==> src/rtl/seg_scan_ctrl.sv <==
// rtl/seg_scan_ctrl.sv - multiplexed seven-segment scan controller with per-frame atomic commit
// Writes land in shadow; shadow copies to active when the last digit's SHOW ends.

module seg_scan_ctrl #(
  parameter int NDIG  = 8,
  parameter int DIV   = 1000,
  parameter int BLANK = 4
) (
  input  logic            clk,
  input  logic            rst,
  input  logic            wr_valid,
  output logic            wr_ready,
  input  logic [2:0]      wr_idx,
  input  logic [3:0]      wr_data,
  output logic [3:0]      dig_b,
  output logic [NDIG-1:0] an,
  output logic            frame_done
);

  localparam int CMAX = (DIV > BLANK) ? DIV : BLANK;
  localparam int CW   = $clog2(CMAX + 1);
  localparam logic [2:0]    LAST      = 3'(NDIG - 1);
  localparam logic [CW-1:0] SHOW_END  = CW'(DIV - 1);
  localparam logic [CW-1:0] BLANK_END = CW'(BLANK - 1);

  typedef enum logic {S_BLANK = 1'b0, S_SHOW = 1'b1} state_t;

  state_t        state, state_nx;
  logic [CW-1:0] cnt;
  logic [2:0]    idx;
  logic [3:0]    shadow [NDIG];
  logic [3:0]    active [NDIG];
  logic          dwell_end, last_digit, commit, wr_fire;

  assign dwell_end  = (state == S_SHOW) ? (cnt == SHOW_END) : (cnt == BLANK_END);
  assign last_digit = (idx == LAST);
  assign commit     = (state == S_SHOW) && dwell_end && last_digit;
  assign wr_fire    = wr_valid && wr_ready;

  always_ff @(posedge clk or posedge rst) begin
    if (rst) begin
      state      <= S_BLANK;
      cnt        <= '0;
      idx        <= 3'd0;
      frame_done <= 1'b0;
    end else begin
      state      <= state_nx;
      frame_done <= commit;
      if (state_nx != state) cnt <= '0;
      else                   cnt <= cnt + CW'(1);
      if (state == S_SHOW && dwell_end) idx <= last_digit ? 3'd0 : idx + 3'd1;
    end
  end

  always_comb begin
    state_nx = state;
    if (dwell_end) state_nx = (state == S_BLANK) ? S_SHOW : S_BLANK;
  end

  // The commit cycle stalls writes so a write and a commit never share an edge.
  always_comb begin
    wr_ready = !commit;
    an       = '1;
    dig_b    = 4'b0000;
    if (state == S_SHOW) begin
      for (int i = 0; i < NDIG; i++) begin
        if (idx == 3'(i)) begin
          an[i] = 1'b0;
          dig_b = active[i];
        end
      end
    end
  end

  // Out-of-range indices match no entry, so those writes are accepted and dropped.
  always_ff @(posedge clk or posedge rst) begin
    if (rst) begin
      for (int i = 0; i < NDIG; i++) begin
        shadow[i] <= 4'b0000;
        active[i] <= 4'b0000;
      end
    end else begin
      for (int i = 0; i < NDIG; i++) begin
        if (wr_fire && wr_idx == 3'(i)) shadow[i] <= wr_data;
        if (commit) active[i] <= shadow[i];
      end
    end
  end

endmodule

==> config.mk <==
export PLATFORM = ihp-sg13g2
export DESIGN_NAME = seg_scan_ctrl
export DESIGN_NICKNAME = d
export VERILOG_FILES = /design/src/rtl/seg_scan_ctrl.sv
export SDC_FILE = /design/constraint.sdc
export NUM_CORES = 1
export LEC_CHECK = 0
export BUFFER_PORTS_ARGS = -buffer_cell sg13g2_buf_2
export CAP_MARGIN = 20
export CORE_AREA = 25 25 187 190
export CTS_BUF_LIST = sg13g2_buf_8
export DETAILED_ROUTE_END_ITERATION = 7
export DIE_AREA = 0 0 212 215
export GPL_TIMING_DRIVEN = 0
export PLACE_DENSITY_LB_ADDON = 0.1
export REMOVE_ABC_BUFFERS = 1
export SETUP_SLACK_MARGIN = 0.1
export SKIP_CTS_REPAIR_TIMING = 1
export SYNTH_ARGS = -nofsm -noshare
export SYNTH_HDL_FRONTEND = slang
export SYNTH_SLANG_ARGS = --single-unit
==> constraint.sdc <==
create_clock -name clk -period 3.2 [get_ports clk]
set_input_delay 0.16 -clock clk [delete_from_list [all_inputs] [get_ports clk]]
set_output_delay 0.16 -clock clk [all_outputs]
set_load 0.02 [all_outputs]
# Word-level counts from Yosys, hierarchy flattened

Index checks and enable logic that the tools add are counted.

Register bits: 79
Bits of input ports: 10
Output and inout bits: 14
Logic and storage cells: 76

Add/subtract/negate cells: 2
Equal/unequal tests: 17
Multiplexer cells: 23
Reductions and logical operators: 14

Operators with widths:

| kind                                                 | count |
|---|---|
| 2-to-1 mux 4 bit                                     | 9 |
| equality test 3 bit, second input constant           | 8 |
| equality test 3 x 2 -> 1 bit, second input constant  | 4 |
| logical AND 1 bit                                    | 11 |
| 2-to-1 mux 1 bit                                     | 11 |
| adder 10 x 1 -> 10 bit, second input constant        | 1 |
| equality test 10 bit, second input constant          | 1 |
| equality test 10 x 2 -> 1 bit, second input constant | 1 |
| 2-to-1 mux 10 bit                                    | 1 |
| 2-to-1 mux 8 bit                                     | 1 |
| equality test 3 x 1 -> 1 bit, second input constant  | 2 |
| logical NOT 3 bit                                    | 2 |
| adder 3 x 1 -> 3 bit, second input constant          | 1 |
| 2-to-1 mux 3 bit                                     | 1 |
| logical NOT 1 bit                                    | 1 |
| inequality test 1 bit                                | 1 |

# Logic depth before layout (Yosys ltp)

Gate-level depths: netlist (run 1).

Word-level depth: 10
Mapped depth: 6
Depth with buffers taken out: 4

# Least setup slack after synthesis (run 1)

Ideal clock, no wire load.

Kind: flip-flop to flip-flop
Start: register idx[2]
End: register active[0] in the netlist's numbering
Setup time: 122 ps
Arrival: 1293 ps
Required time: 3078 ps
Setup slack: 1786 ps
Cell stages (with the launch flop): 6
Buffers on the path: 2
Period minus slack after synthesis: 1414 ps
Path through: dfrbpq_1 -> buf_8 -> nand4_1 -> nor4_2 -> buf_8 -> mux2_1

Longest elaborated chain between the ends: 2

RTL lines:

| what                            | RTL line | source |
|---|---|---|
| from (decl)                     | 30       | `logic [2:0] idx;` |
| from (signal assigned)          | 51       | `if (state == S_SHOW && dwell_end) idx <= last_digit ? 3'd0 : idx + 3'd1;` |
| equality test 3 bit             | 36       | `assign last_digit = (idx == LAST);` |
| logical AND 1 bit               | 37       | `assign commit = (state == S_SHOW) && dwell_end && last_digit;` |
| to (signal, indexed assignment) | 85       | `if (commit) active[i] <= shadow[i];` |
| to (decl)                       | 32       | `logic [3:0] active [NDIG];` |

Every way passes these cells.
A chain may end at the register's enable or synchronous reset.

# Worst setup path after layout (run 1)

Start: register idx[1]
End: register active[16] in the netlist's numbering

Same word-level chain as after synthesis.

==> results of run 1 <==
[synth_stat cells (all sizes together)]
library cell	n	share of area, %
dfrbpq	79	60
mux2	68	19
nor2	16	1.8
buf	12	2.7
xor2	10	2.3
mux4	8	4.7
nand2	8	0.90
o21ai	8	1.1
and2	7	0.99
nand3	6	0.85
nand4	6	1.0
nor2b	4	0.57
inv	3	0.25
nand2b	3	0.42
nor3	3	0.42
xnor2	3	0.68
and4	2	0.45
nor4	2	0.51
a22oi	1	0.17
and3	1	0.20
or2	1	0.14
or3	1	0.20
[cell families (layout without fill, tap and decap cells)]
group,count (synthesis),count (layout)
compound gates,9,9
xor+xnor,13,13
buf+inv,15,72
flops,79,79
mux,76,76
simple gates,60,60
[routing by layer]
layer,track usage (%),part of all wire [%],up-vias
Metal3,6.48,49,12
Metal2,8.61,51,954
Metal1,-,-,1090
Metal4,0,0.24,0
Metal5,0,0,-
[power by group]
| group | total, mW | internal (mW) | switching [mW] |
|---|---|---|---|
| registers | 1.46 | 1.43 | 0.0284 |
| clock network | 0.648 | 0.387 | 0.260 |
| logic | 0.0809 | 0.0483 | 0.0325 |
[registers in the layout, summed over array words and instances (netlist names)]
name        count
active         32
cnt            10
frame_done      1
idx             3
shadow         32
state           1
[final timing paths]
kind | startpoint | end | slack [ps] | cells past startpoint
max | idx[1] | active[16] | 840 | 8
min | wr_data[0] | shadow[8] | 180 | 2
max reg2reg | idx[1] | active[16] | 840 | 8
min reg2reg | cnt[0] | cnt[0] | 310 | 1
max in group asynchronous | rst | active[11] | 2270 | 5
min in group asynchronous | rst | shadow[25] | 520 | 4
[layout make-up]
type	instances	area share (%)
multi-input combinational	158	33.4
timing repair buffer	51	5.83
inverter	3	0.231
sequential	79	54.8
clock buffer	17	5.68
clock inverter	1	0.0771
[through the flow]
| stage | TNS (ps) | util (%) | hold WS, ps | total power, mW |
|---|---|---|---|---|
| after floorplan | 0 | - | 269 | 1.53 |
| after global placement | -2330 | 24.6 | 299 | 1.56 |
| after detailed placement | 0 | 25.4 | 299 | 1.56 |
| after CTS | 0 | 26.9 | 177 | 2.21 |
| after global routing | 0 | 26.9 | 178 | 2.26 |
| final | 0 | 26.9 | 185 | 2.19 |
==> flow_summary.json, run 1 <==
{
  "fp.dieW_um": 212,
  "final_cell_mix": "dfrbpq_1 (79), mux2_1 (68), buf_1 (28)",
  "routed_wl_um": 11900,
  "ys_types": 25,
  "grt_pass1_wl_um": 17900,
  "drt_iter0_drc": 59,
  "slew_headroom_pct": 78.3,
  "slew_viol_final": 0,
  "ys_seq_area_share_pct": 60.3,
  "period_share_pct": 73.7,
  "finalInstanceArea_um2": 7060,
  "crit_family": "buffers and inverters",
  "cp.required_ps": 3310,
  "insertion_delay_ps": 230,
  "critical_path.max_fanout": 8,
  "power_per_cell_area_nw_per_um2": 311,
  "syn_area_um2": 6420,
  "crit_path_cell_trace": "buf_1 > buf_1 > nand4_1 > nor4_2 > buf_1 > buf_1 > buf_1 > mux2_1",
  "synthCells": 252,
  "drv_cap": 0,
  "synthSimpleGateAreaFrac_pct": 8.48,
  "vias_per_cell": 6.65,
  "h-tree-depth": 4,
  "path_common_cell": "buf_1",
  "wl_per_cell_um": 38.4,
  "fin_crit_ps": 2360,
  "power_leakage_nw": 1230,
  "drt-metal2-wl_um": 6020,
  "synth.area.mux_share_pct": 24.0,
  "io_pins": 24,
  "start_kind": "register",
  "n_fill_cell": 1738,
  "finalSetupViolCount": 0,
  "synth_comb_area_leader": "multiplexers",
  "initial_core_util_pct": 24.5,
  "die_height_um": 215,
  "diodes": 0,
  "clock_path_buffers": 2,
  "critPathKind": "reg -> reg",
  "port_buffers": 23,
  "grt_pass1_vias": 2340,
  "drv_fanout": 1,
  "tightest_slew_ps": 543,
  "cts_inserted_buffers": 17,
  "synth_area_per_cell_um2": 25.5,
  "fp-row-count": 43,
  "placed_area_um2": 6650,
  "route.metal3.wl_um": 5830,
  "fp.coreArea_um2": 26200,
  "metal4_length_um": 29,
  "hold_violations": 0,
  "finalNetCount": 320,
  "area_growth_pct": 10.0,
  "synth_compound_area_share_pct": 1.30,
  "peakVddDrop_v": 0.00179,
  "max_stage_delay_ps": 330,
  "die_area_um2": 45600,
  "layout_commonest_cell": "dfrbpq_1",
  "gp_congestion": 0.493,
  "crit_buf_inv": 5,
  "grt_usage_pct": 3.72,
  "tap_cells": 0,
  "ys_warn_count": 1,
  "final_cells": 309,
  "grt_overflow": 0,
  "synth_xor_area_share_pct": 2.94,
  "min_path_type": "in -> reg",
  "slowest_stage": "buf_1",
  "clk_pin_slew_ps": 30,
  "antenna_found_initial": 0,
  "dr.pass1.iters": 4,
  "place_inst": 291,
  "end_kind": "register",
  "hpwl_um": 8700,
  "dp_slack_ps": 762,
  "rsz0062_at_grt": "false",
  "grt_max_degree": 17,
  "fmax_ghz": 0.424,
  "outcome": "finished with violations",
  "cts_num_sinks": 79,
  "clockRootBuffer": "buf_8",
  "final_antenna_net_count": 0,
  "failed_checks": "max-fanout violations",
  "regArea_um2": 3870,
  "final_layout_size_suffix_gt1_share_pct": 13.6,
  "drc_errors": 0,
  "multi_input_area_um2": 2360,
  "tritoncts": "done",
  "vias": 2056,
  "finClkSkew_ps": 2.82,
  "worst_slack_ps": 841,
  "ys_ff_latch": 79,
  "arrival_ps": 2470
}
Power figures use the tool's default switching activity.
==> run 2, diff against run 1 <==
- clock period: 3.2 -> 2.4 ns (I/O delays scaled with it)
==> run 2 against run 1 <==
  * The flow still finishes with violations (max-fanout violations)
  * Hold slack worse by 40 ps
  * Die area unchanged
  * Clock power grew 33%
  * Combinational power up 35%
  * Via count increased by 0.39%
  * Maximum frequency is 18% higher
  * Design area rose by 0.46%
  * Largest cell class unchanged
  * Total power grew 33%
  * Critical path depth unchanged
==> flow_summary.json, run 2 (synthesis results as in run 1) <==
{
  "final_layout_size_suffix_gt1_share_pct": 15.5,
  "fmax_ghz": 0.502,
  "drv_cap": 0,
  "power.total_mw": 2.92,
  "worst_slack_ps": 407,
  "drt_iter0_drc": 49,
  "clock_path_buffers": 2,
  "finalNetCount": 321,
  "dr.pass1.iters": 4,
  "vias": 2064,
  "slowest_stage": "buf_1",
  "critPathKind": "reg -> reg",
  "layout_commonest_cell": "dfrbpq_1",
  "worstHoldEndpoint": "shadow[8]",
  "tightest_slew_ps": 479,
  "diodes": 0,
  "drc_errors": 0,
  "p_seq_share_pct": 66.7,
  "cp.required_ps": 2510,
  "die_area_um2": 45600,
  "fp.coreArea_um2": 26200,
  "top_regs": "active x32, shadow x32, cnt x10",
  "finalSetupViolCount": 0,
  "hpwl_um": 8700,
  "grt_max_degree": 17,
  "p_sw_share_pct": 14.6,
  "pwr-share-clk_pct": 29.6,
  "end_kind": "register",
  "routed_wl_um": 11900,
  "drv_fanout": 1,
  "slew_headroom_pct": 80.9,
  "hold_slack_ps": 145,
  "cts_inserted_buffers": 17,
  "clockRootBuffer": "buf_8",
  "gp_congestion": 0.493,
  "fp-row-count": 43,
  "outcome": "finished with violations",
  "fin_crit_ps": 1990,
  "tap_cells": 0,
  "grt_pass1_vias": 2340,
  "crit_family": "buffers and inverters",
  "crit_buf_inv": 5,
  "port_buffers": 23,
  "period_share_pct": 83.0,
  "final_cell_mix": "dfrbpq_1 (79), mux2_1 (68), buf_2 (28)",
  "fin_setup_tns_ps": 0,
  "insertion_delay_ps": 230,
  "worstReg2RegEnd": "active[16]",
  "final_util_pct": 27.1,
  "area_growth_pct": 10.5,
  "fp.dieW_um": 212,
  "critical_path.max_fanout": 8,
  "finClkSkew_ps": 2.21,
  "max_stage_delay_ps": 250,
  "holdPathStages": 2,
  "power_per_cell_area_nw_per_um2": 412,
  "grt_usage_pct": 3.72,
  "slew_viol_final": 0,
  "wl_per_cell_um": 38.4,
  "r2r_cells": 8,
  "failed_checks": "max-fanout violations",
  "h-tree-depth": 4,
  "initial_core_util_pct": 24.5,
  "combPwrFrac_pct": 3.7,
  "power_switching_uw": 428,
  "final_antenna_net_count": 0,
  "crit_path_cell_trace": "buf_2 > buf_2 > nand4_1 > nor4_2 > buf_1 > buf_2 > buf_1 > mux2_1",
  "power_leakage_nw": 1230,
  "tritoncts": "done",
  "rsz0062_at_grt": "false",
  "grt_overflow": 0,
  "die_height_um": 215,
  "min_path_type": "in -> reg",
  "grt_pass1_wl_um": 17900,
  "dp_slack_ps": -38.1,
  "cts_num_sinks": 79,
  "vias_per_cell": 6.66,
  "arrival_ps": 2100,
  "hold_violations": 0,
  "path_common_cell": "buf_2",
  "io_pins": 24,
  "r2r_slack_ps": 410,
  "start_kind": "register",
  "r2r-start": "idx[1]",
  "internal-power_mw": 2.49,
  "hp-start": "wr_data[0]",
  "clk_pin_slew_ps": 30,
  "peakVddDrop_v": 0.00239,
  "antenna_found_initial": 0
}
==> run 2: layer usage <==
metal | wire (um) | GRT usage (%) | part of all wire, % | vias up
Metal5 | 0 | 0 | 0 | -
Metal1 | - | - | - | 1090
Metal2 | 6040 | 8.61 | 51 | 965
Metal4 | 21 | 0 | 0.18 | 0
Metal3 | 5850 | 6.48 | 49 | 9
==> run 2: layout make-up <==
| type | count | area, um2 |
|---|---|---|
| inverter | 3 | 16.3 |
| fill | 1736 | 19100 |
| clock inverter | 1 | 5.44 |
| clock buffer | 17 | 401 |
| timing repair buffer | 52 | 445 |
| sequential | 79 | 3870 |
| multi-input combinational | 158 | 2360 |
==> run 2: stage by stage <==
stage,cells,area (um2)
final,310,7090
after global routing,310,7090
after CTS,309,7060
after detailed placement,291,6650
after global placement,263,6450
after floorplan,240,6240
==> run 2: power by group through the flow <==
| stage | clock [mW] | combinational [mW] | sequential (mW) |
|---|---|---|---|
| detailed placement | 0 | 0.111 | 1.97 |
| global route | 0.935 | 0.121 | 1.96 |
| finish | 0.864 | 0.109 | 1.95 |
| CTS | 0.887 | 0.110 | 1.95 |
| global placement | 0 | 0.104 | 1.97 |
| floorplan | 0 | 0.0793 | 1.96 |
==> run 2: worst max-delay path by stage <==
stage / start / endpoint / slack (ps) / cells after the start
2_1_floorplan: idx[1] / active[0] / -30 / 3
3_3_place_gp: idx[1] / active[5] / -880 / 3
3_5_place_dp: idx[1] / active[16] / -40 / 8
4_1_cts: idx[1] / active[16] / -50 / 8
5_1_grt: idx[1] / active[16] / 220 / 8
6_report: idx[1] / active[16] / 410 / 8
==> run 3, diff against run 2 <==
- ABC_AREA: unset -> 1
- CORE_AREA: 25 25 187 190 -> 25 25 189 192
- DIE_AREA: 0 0 212 215 -> 0 0 214 217
- clock period: 2.4 -> 1.7 ns (I/O delays scaled with it)
==> run 3 against run 2 <==
  * The run still ends with max-fanout violations unresolved
  * Cell count increased by 34%
  * Design area is 3.6% higher
  * Combinational power grew 42%
  * Sequential power rose by 39%
  * Sequential share of layout area shrank 1.8 points
  * Routed wire length up 15%
  * Non-clock buffer count up 1
  * Clock power grew 42%
  * Count of clock-buffer cells in the layout is the same
  * Critical path type unchanged
  * Critical endpoint is now shadow[29]
==> flow_summary.json, run 3 <==
{
  "synth_common_cells": "nand2_1 (120), dfrbpq_1 (79), mux2_1 (32)",
  "final_cells": 415,
  "top_regs": "active x32, shadow x32, cnt x10",
  "diodes": 0,
  "port_buffers": 23,
  "r2r_slack_ps": 200,
  "route.metal3.wl_um": 6850,
  "critical_path.max_fanout": 8,
  "finalInstanceArea_um2": 7340,
  "syn_area_um2": 6610,
  "outcome": "finished with violations",
  "yosys-top-cells-area": "dfrbpq_1 (59%), nand2_1 (13%), mux2_1 (8.8%)",
  "antenna_found_initial": 0,
  "die_area_um2": 46400,
  "critPathKind": "reg -> reg",
  "pwr-share-clk_pct": 30.0,
  "grt_max_degree": 17,
  "grt_pass1_wl_um": 20500,
  "finalSetupViolCount": 0,
  "drv_fanout": 1,
  "p_sw_share_pct": 15.4,
  "hpwl_um": 10100,
  "drt-metal2-wl_um": 6680,
  "synth_area_per_cell_um2": 18.8,
  "cts_inserted_buffers": 17,
  "yosysTopAreaCellShare_pct": 58.6,
  "fp.coreArea_um2": 26500,
  "end_kind": "register",
  "drv_cap": 0,
  "ys_ff_latch": 79,
  "grt_usage_pct": 4.07,
  "wl_per_cell_um": 32.9,
  "power_per_cell_area_nw_per_um2": 558,
  "dr.pass1.iters": 4,
  "place_inst": 390,
  "period_share_pct": 88.4,
  "hold_violations": 0,
  "arrival_ps": 1610,
  "fmax_ghz": 0.665,
  "final_util_pct": 27.7,
  "slew_viol_final": 0,
  "drc_errors": 0,
  "synth_flop_cell": "dfrbpq_1",
  "yosysTopAreaCell": "dfrbpq_1",
  "r2r-start": "idx[2]",
  "vias_per_cell": 6.16,
  "peakVddDrop_v": 0.00317,
  "die_height_um": 217,
  "routed_wl_um": 13600,
  "r2r_cells": 11,
  "clockRootBuffer": "buf_8",
  "min_path_type": "in -> reg",
  "hold_slack_ps": 121,
  "ys_seq_area_share_pct": 58.6,
  "clk_pin_slew_ps": 30,
  "critPathCapture": "shadow[29]",
  "slew_headroom_pct": 88.2,
  "grt_overflow": 0,
  "drt_iter0_drc": 75,
  "fp-row-count": 43,
  "fin_setup_tns_ps": 0,
  "area_growth_pct": 11.1,
  "cts_num_sinks": 79,
  "worst_slack_ps": 197,
  "synthCells": 351,
  "placed_area_um2": 6730,
  "rsz0062_at_grt": "false",
  "clock_path_buffers": 2,
  "ys_warn_count": 1,
  "cp.required_ps": 1810,
  "insertion_delay_ps": 230,
  "start_kind": "register",
  "combPwrFrac_pct": 3.8,
  "fin_crit_ps": 1500,
  "dp_slack_ps": -421,
  "startpoint": "idx[2]",
  "layout_commonest_cell": "nand2_1",
  "finalNetCount": 426,
  "finClkSkew_ps": 2.74,
  "power.total_mw": 4.10,
  "worstReg2RegEnd": "shadow[29]",
  "final_layout_size_suffix_gt1_share_pct": 17.8,
  "final_antenna_net_count": 0,
  "gp_congestion": 0.486,
  "p_seq_share_pct": 66.3,
  "tightest_slew_ps": 296,
  "internal-power_mw": 3.47,
  "ys_types": 23,
  "power_switching_uw": 632,
  "final_cell_mix": "nand2_1 (119), dfrbpq_1 (78), mux2_1 (32)",
  "failed_checks": "max-fanout violations",
  "yosysMostFrequentCell": "nand2_1",
  "grt_pass1_vias": 2841,
  "tritoncts": "done",
  "initial_core_util_pct": 24.9,
  "power_leakage_nw": 1230,
  "tap_cells": 0,
  "h-tree-depth": 4,
  "fp.dieW_um": 214,
  "metal4_length_um": 115,
  "vias": 2557,
  "io_pins": 24
}
==> run 3: area by class of cell <==
type	instances	area, um2
timing repair buffer	53	526
clock buffer	17	401
clock inverter	1	5.44
fill	1797	19200
sequential	79	3870
multi-input combinational	247	2430
inverter	18	114
==> run 3: layer usage <==
layer / vias up / global-route usage, % / share of wire [%]
Metal1: 1355 / - / -
Metal2: 1188 / 8.74 / 49
Metal3: 14 / 7.54 / 50
Metal4: 0 / 0.0929 / 0.84
Metal5: - / 0 / 0
==> run 3: cell families after synthesis <==
group | count (synthesis) | share of synthesized area [%]
AND/OR/NAND/NOR | 185 | 22.2
flip-flops | 79 | 58.6
multiplexers | 32 | 8.78
AO/OA/AOI/OAI | 26 | 4.00
buffers and inverters | 25 | 5.57
XOR/XNOR | 4 | 0.878
==> run 3: worst max-delay path, cell delays in order (launching register included) <==
cell,delay (ps)
dfrbpq_1,230
inv_1,160
nor3_1,190
nand3_1,140
buf_4,120
buf_8,90
buf_4,110
nand3_1,80
buf_4,120
nor2b_2,60
nand2_1,40
nand2_1,50
==> run 3: how the worst min path moves through the flow <==
| stage | from | end | slack (ps) | cells after the start |
|---|---|---|---|---|
| after floorplan | wr_data[0] | shadow[0] | 180 | 2 |
| after global placement | cnt[0] | cnt[0] | 280 | 1 |
| after detailed placement | cnt[0] | cnt[0] | 280 | 1 |
| after CTS | wr_data[2] | shadow[14] | 110 | 3 |
| after global routing | wr_data[2] | shadow[26] | 110 | 3 |
| final | wr_data[2] | shadow[30] | 120 | 3 |
==> run 3: power groups by stage <==
stage / clock, mW / combinational (mW) / sequential, mW
2_1_floorplan: 0 / 0.0963 / 2.73
3_3_place_gp: 0 / 0.141 / 2.75
3_5_place_dp: 0 / 0.151 / 2.74
4_1_cts: 1.26 / 0.152 / 2.72
5_1_grt: 1.32 / 0.178 / 2.73
6_report: 1.23 / 0.155 / 2.72
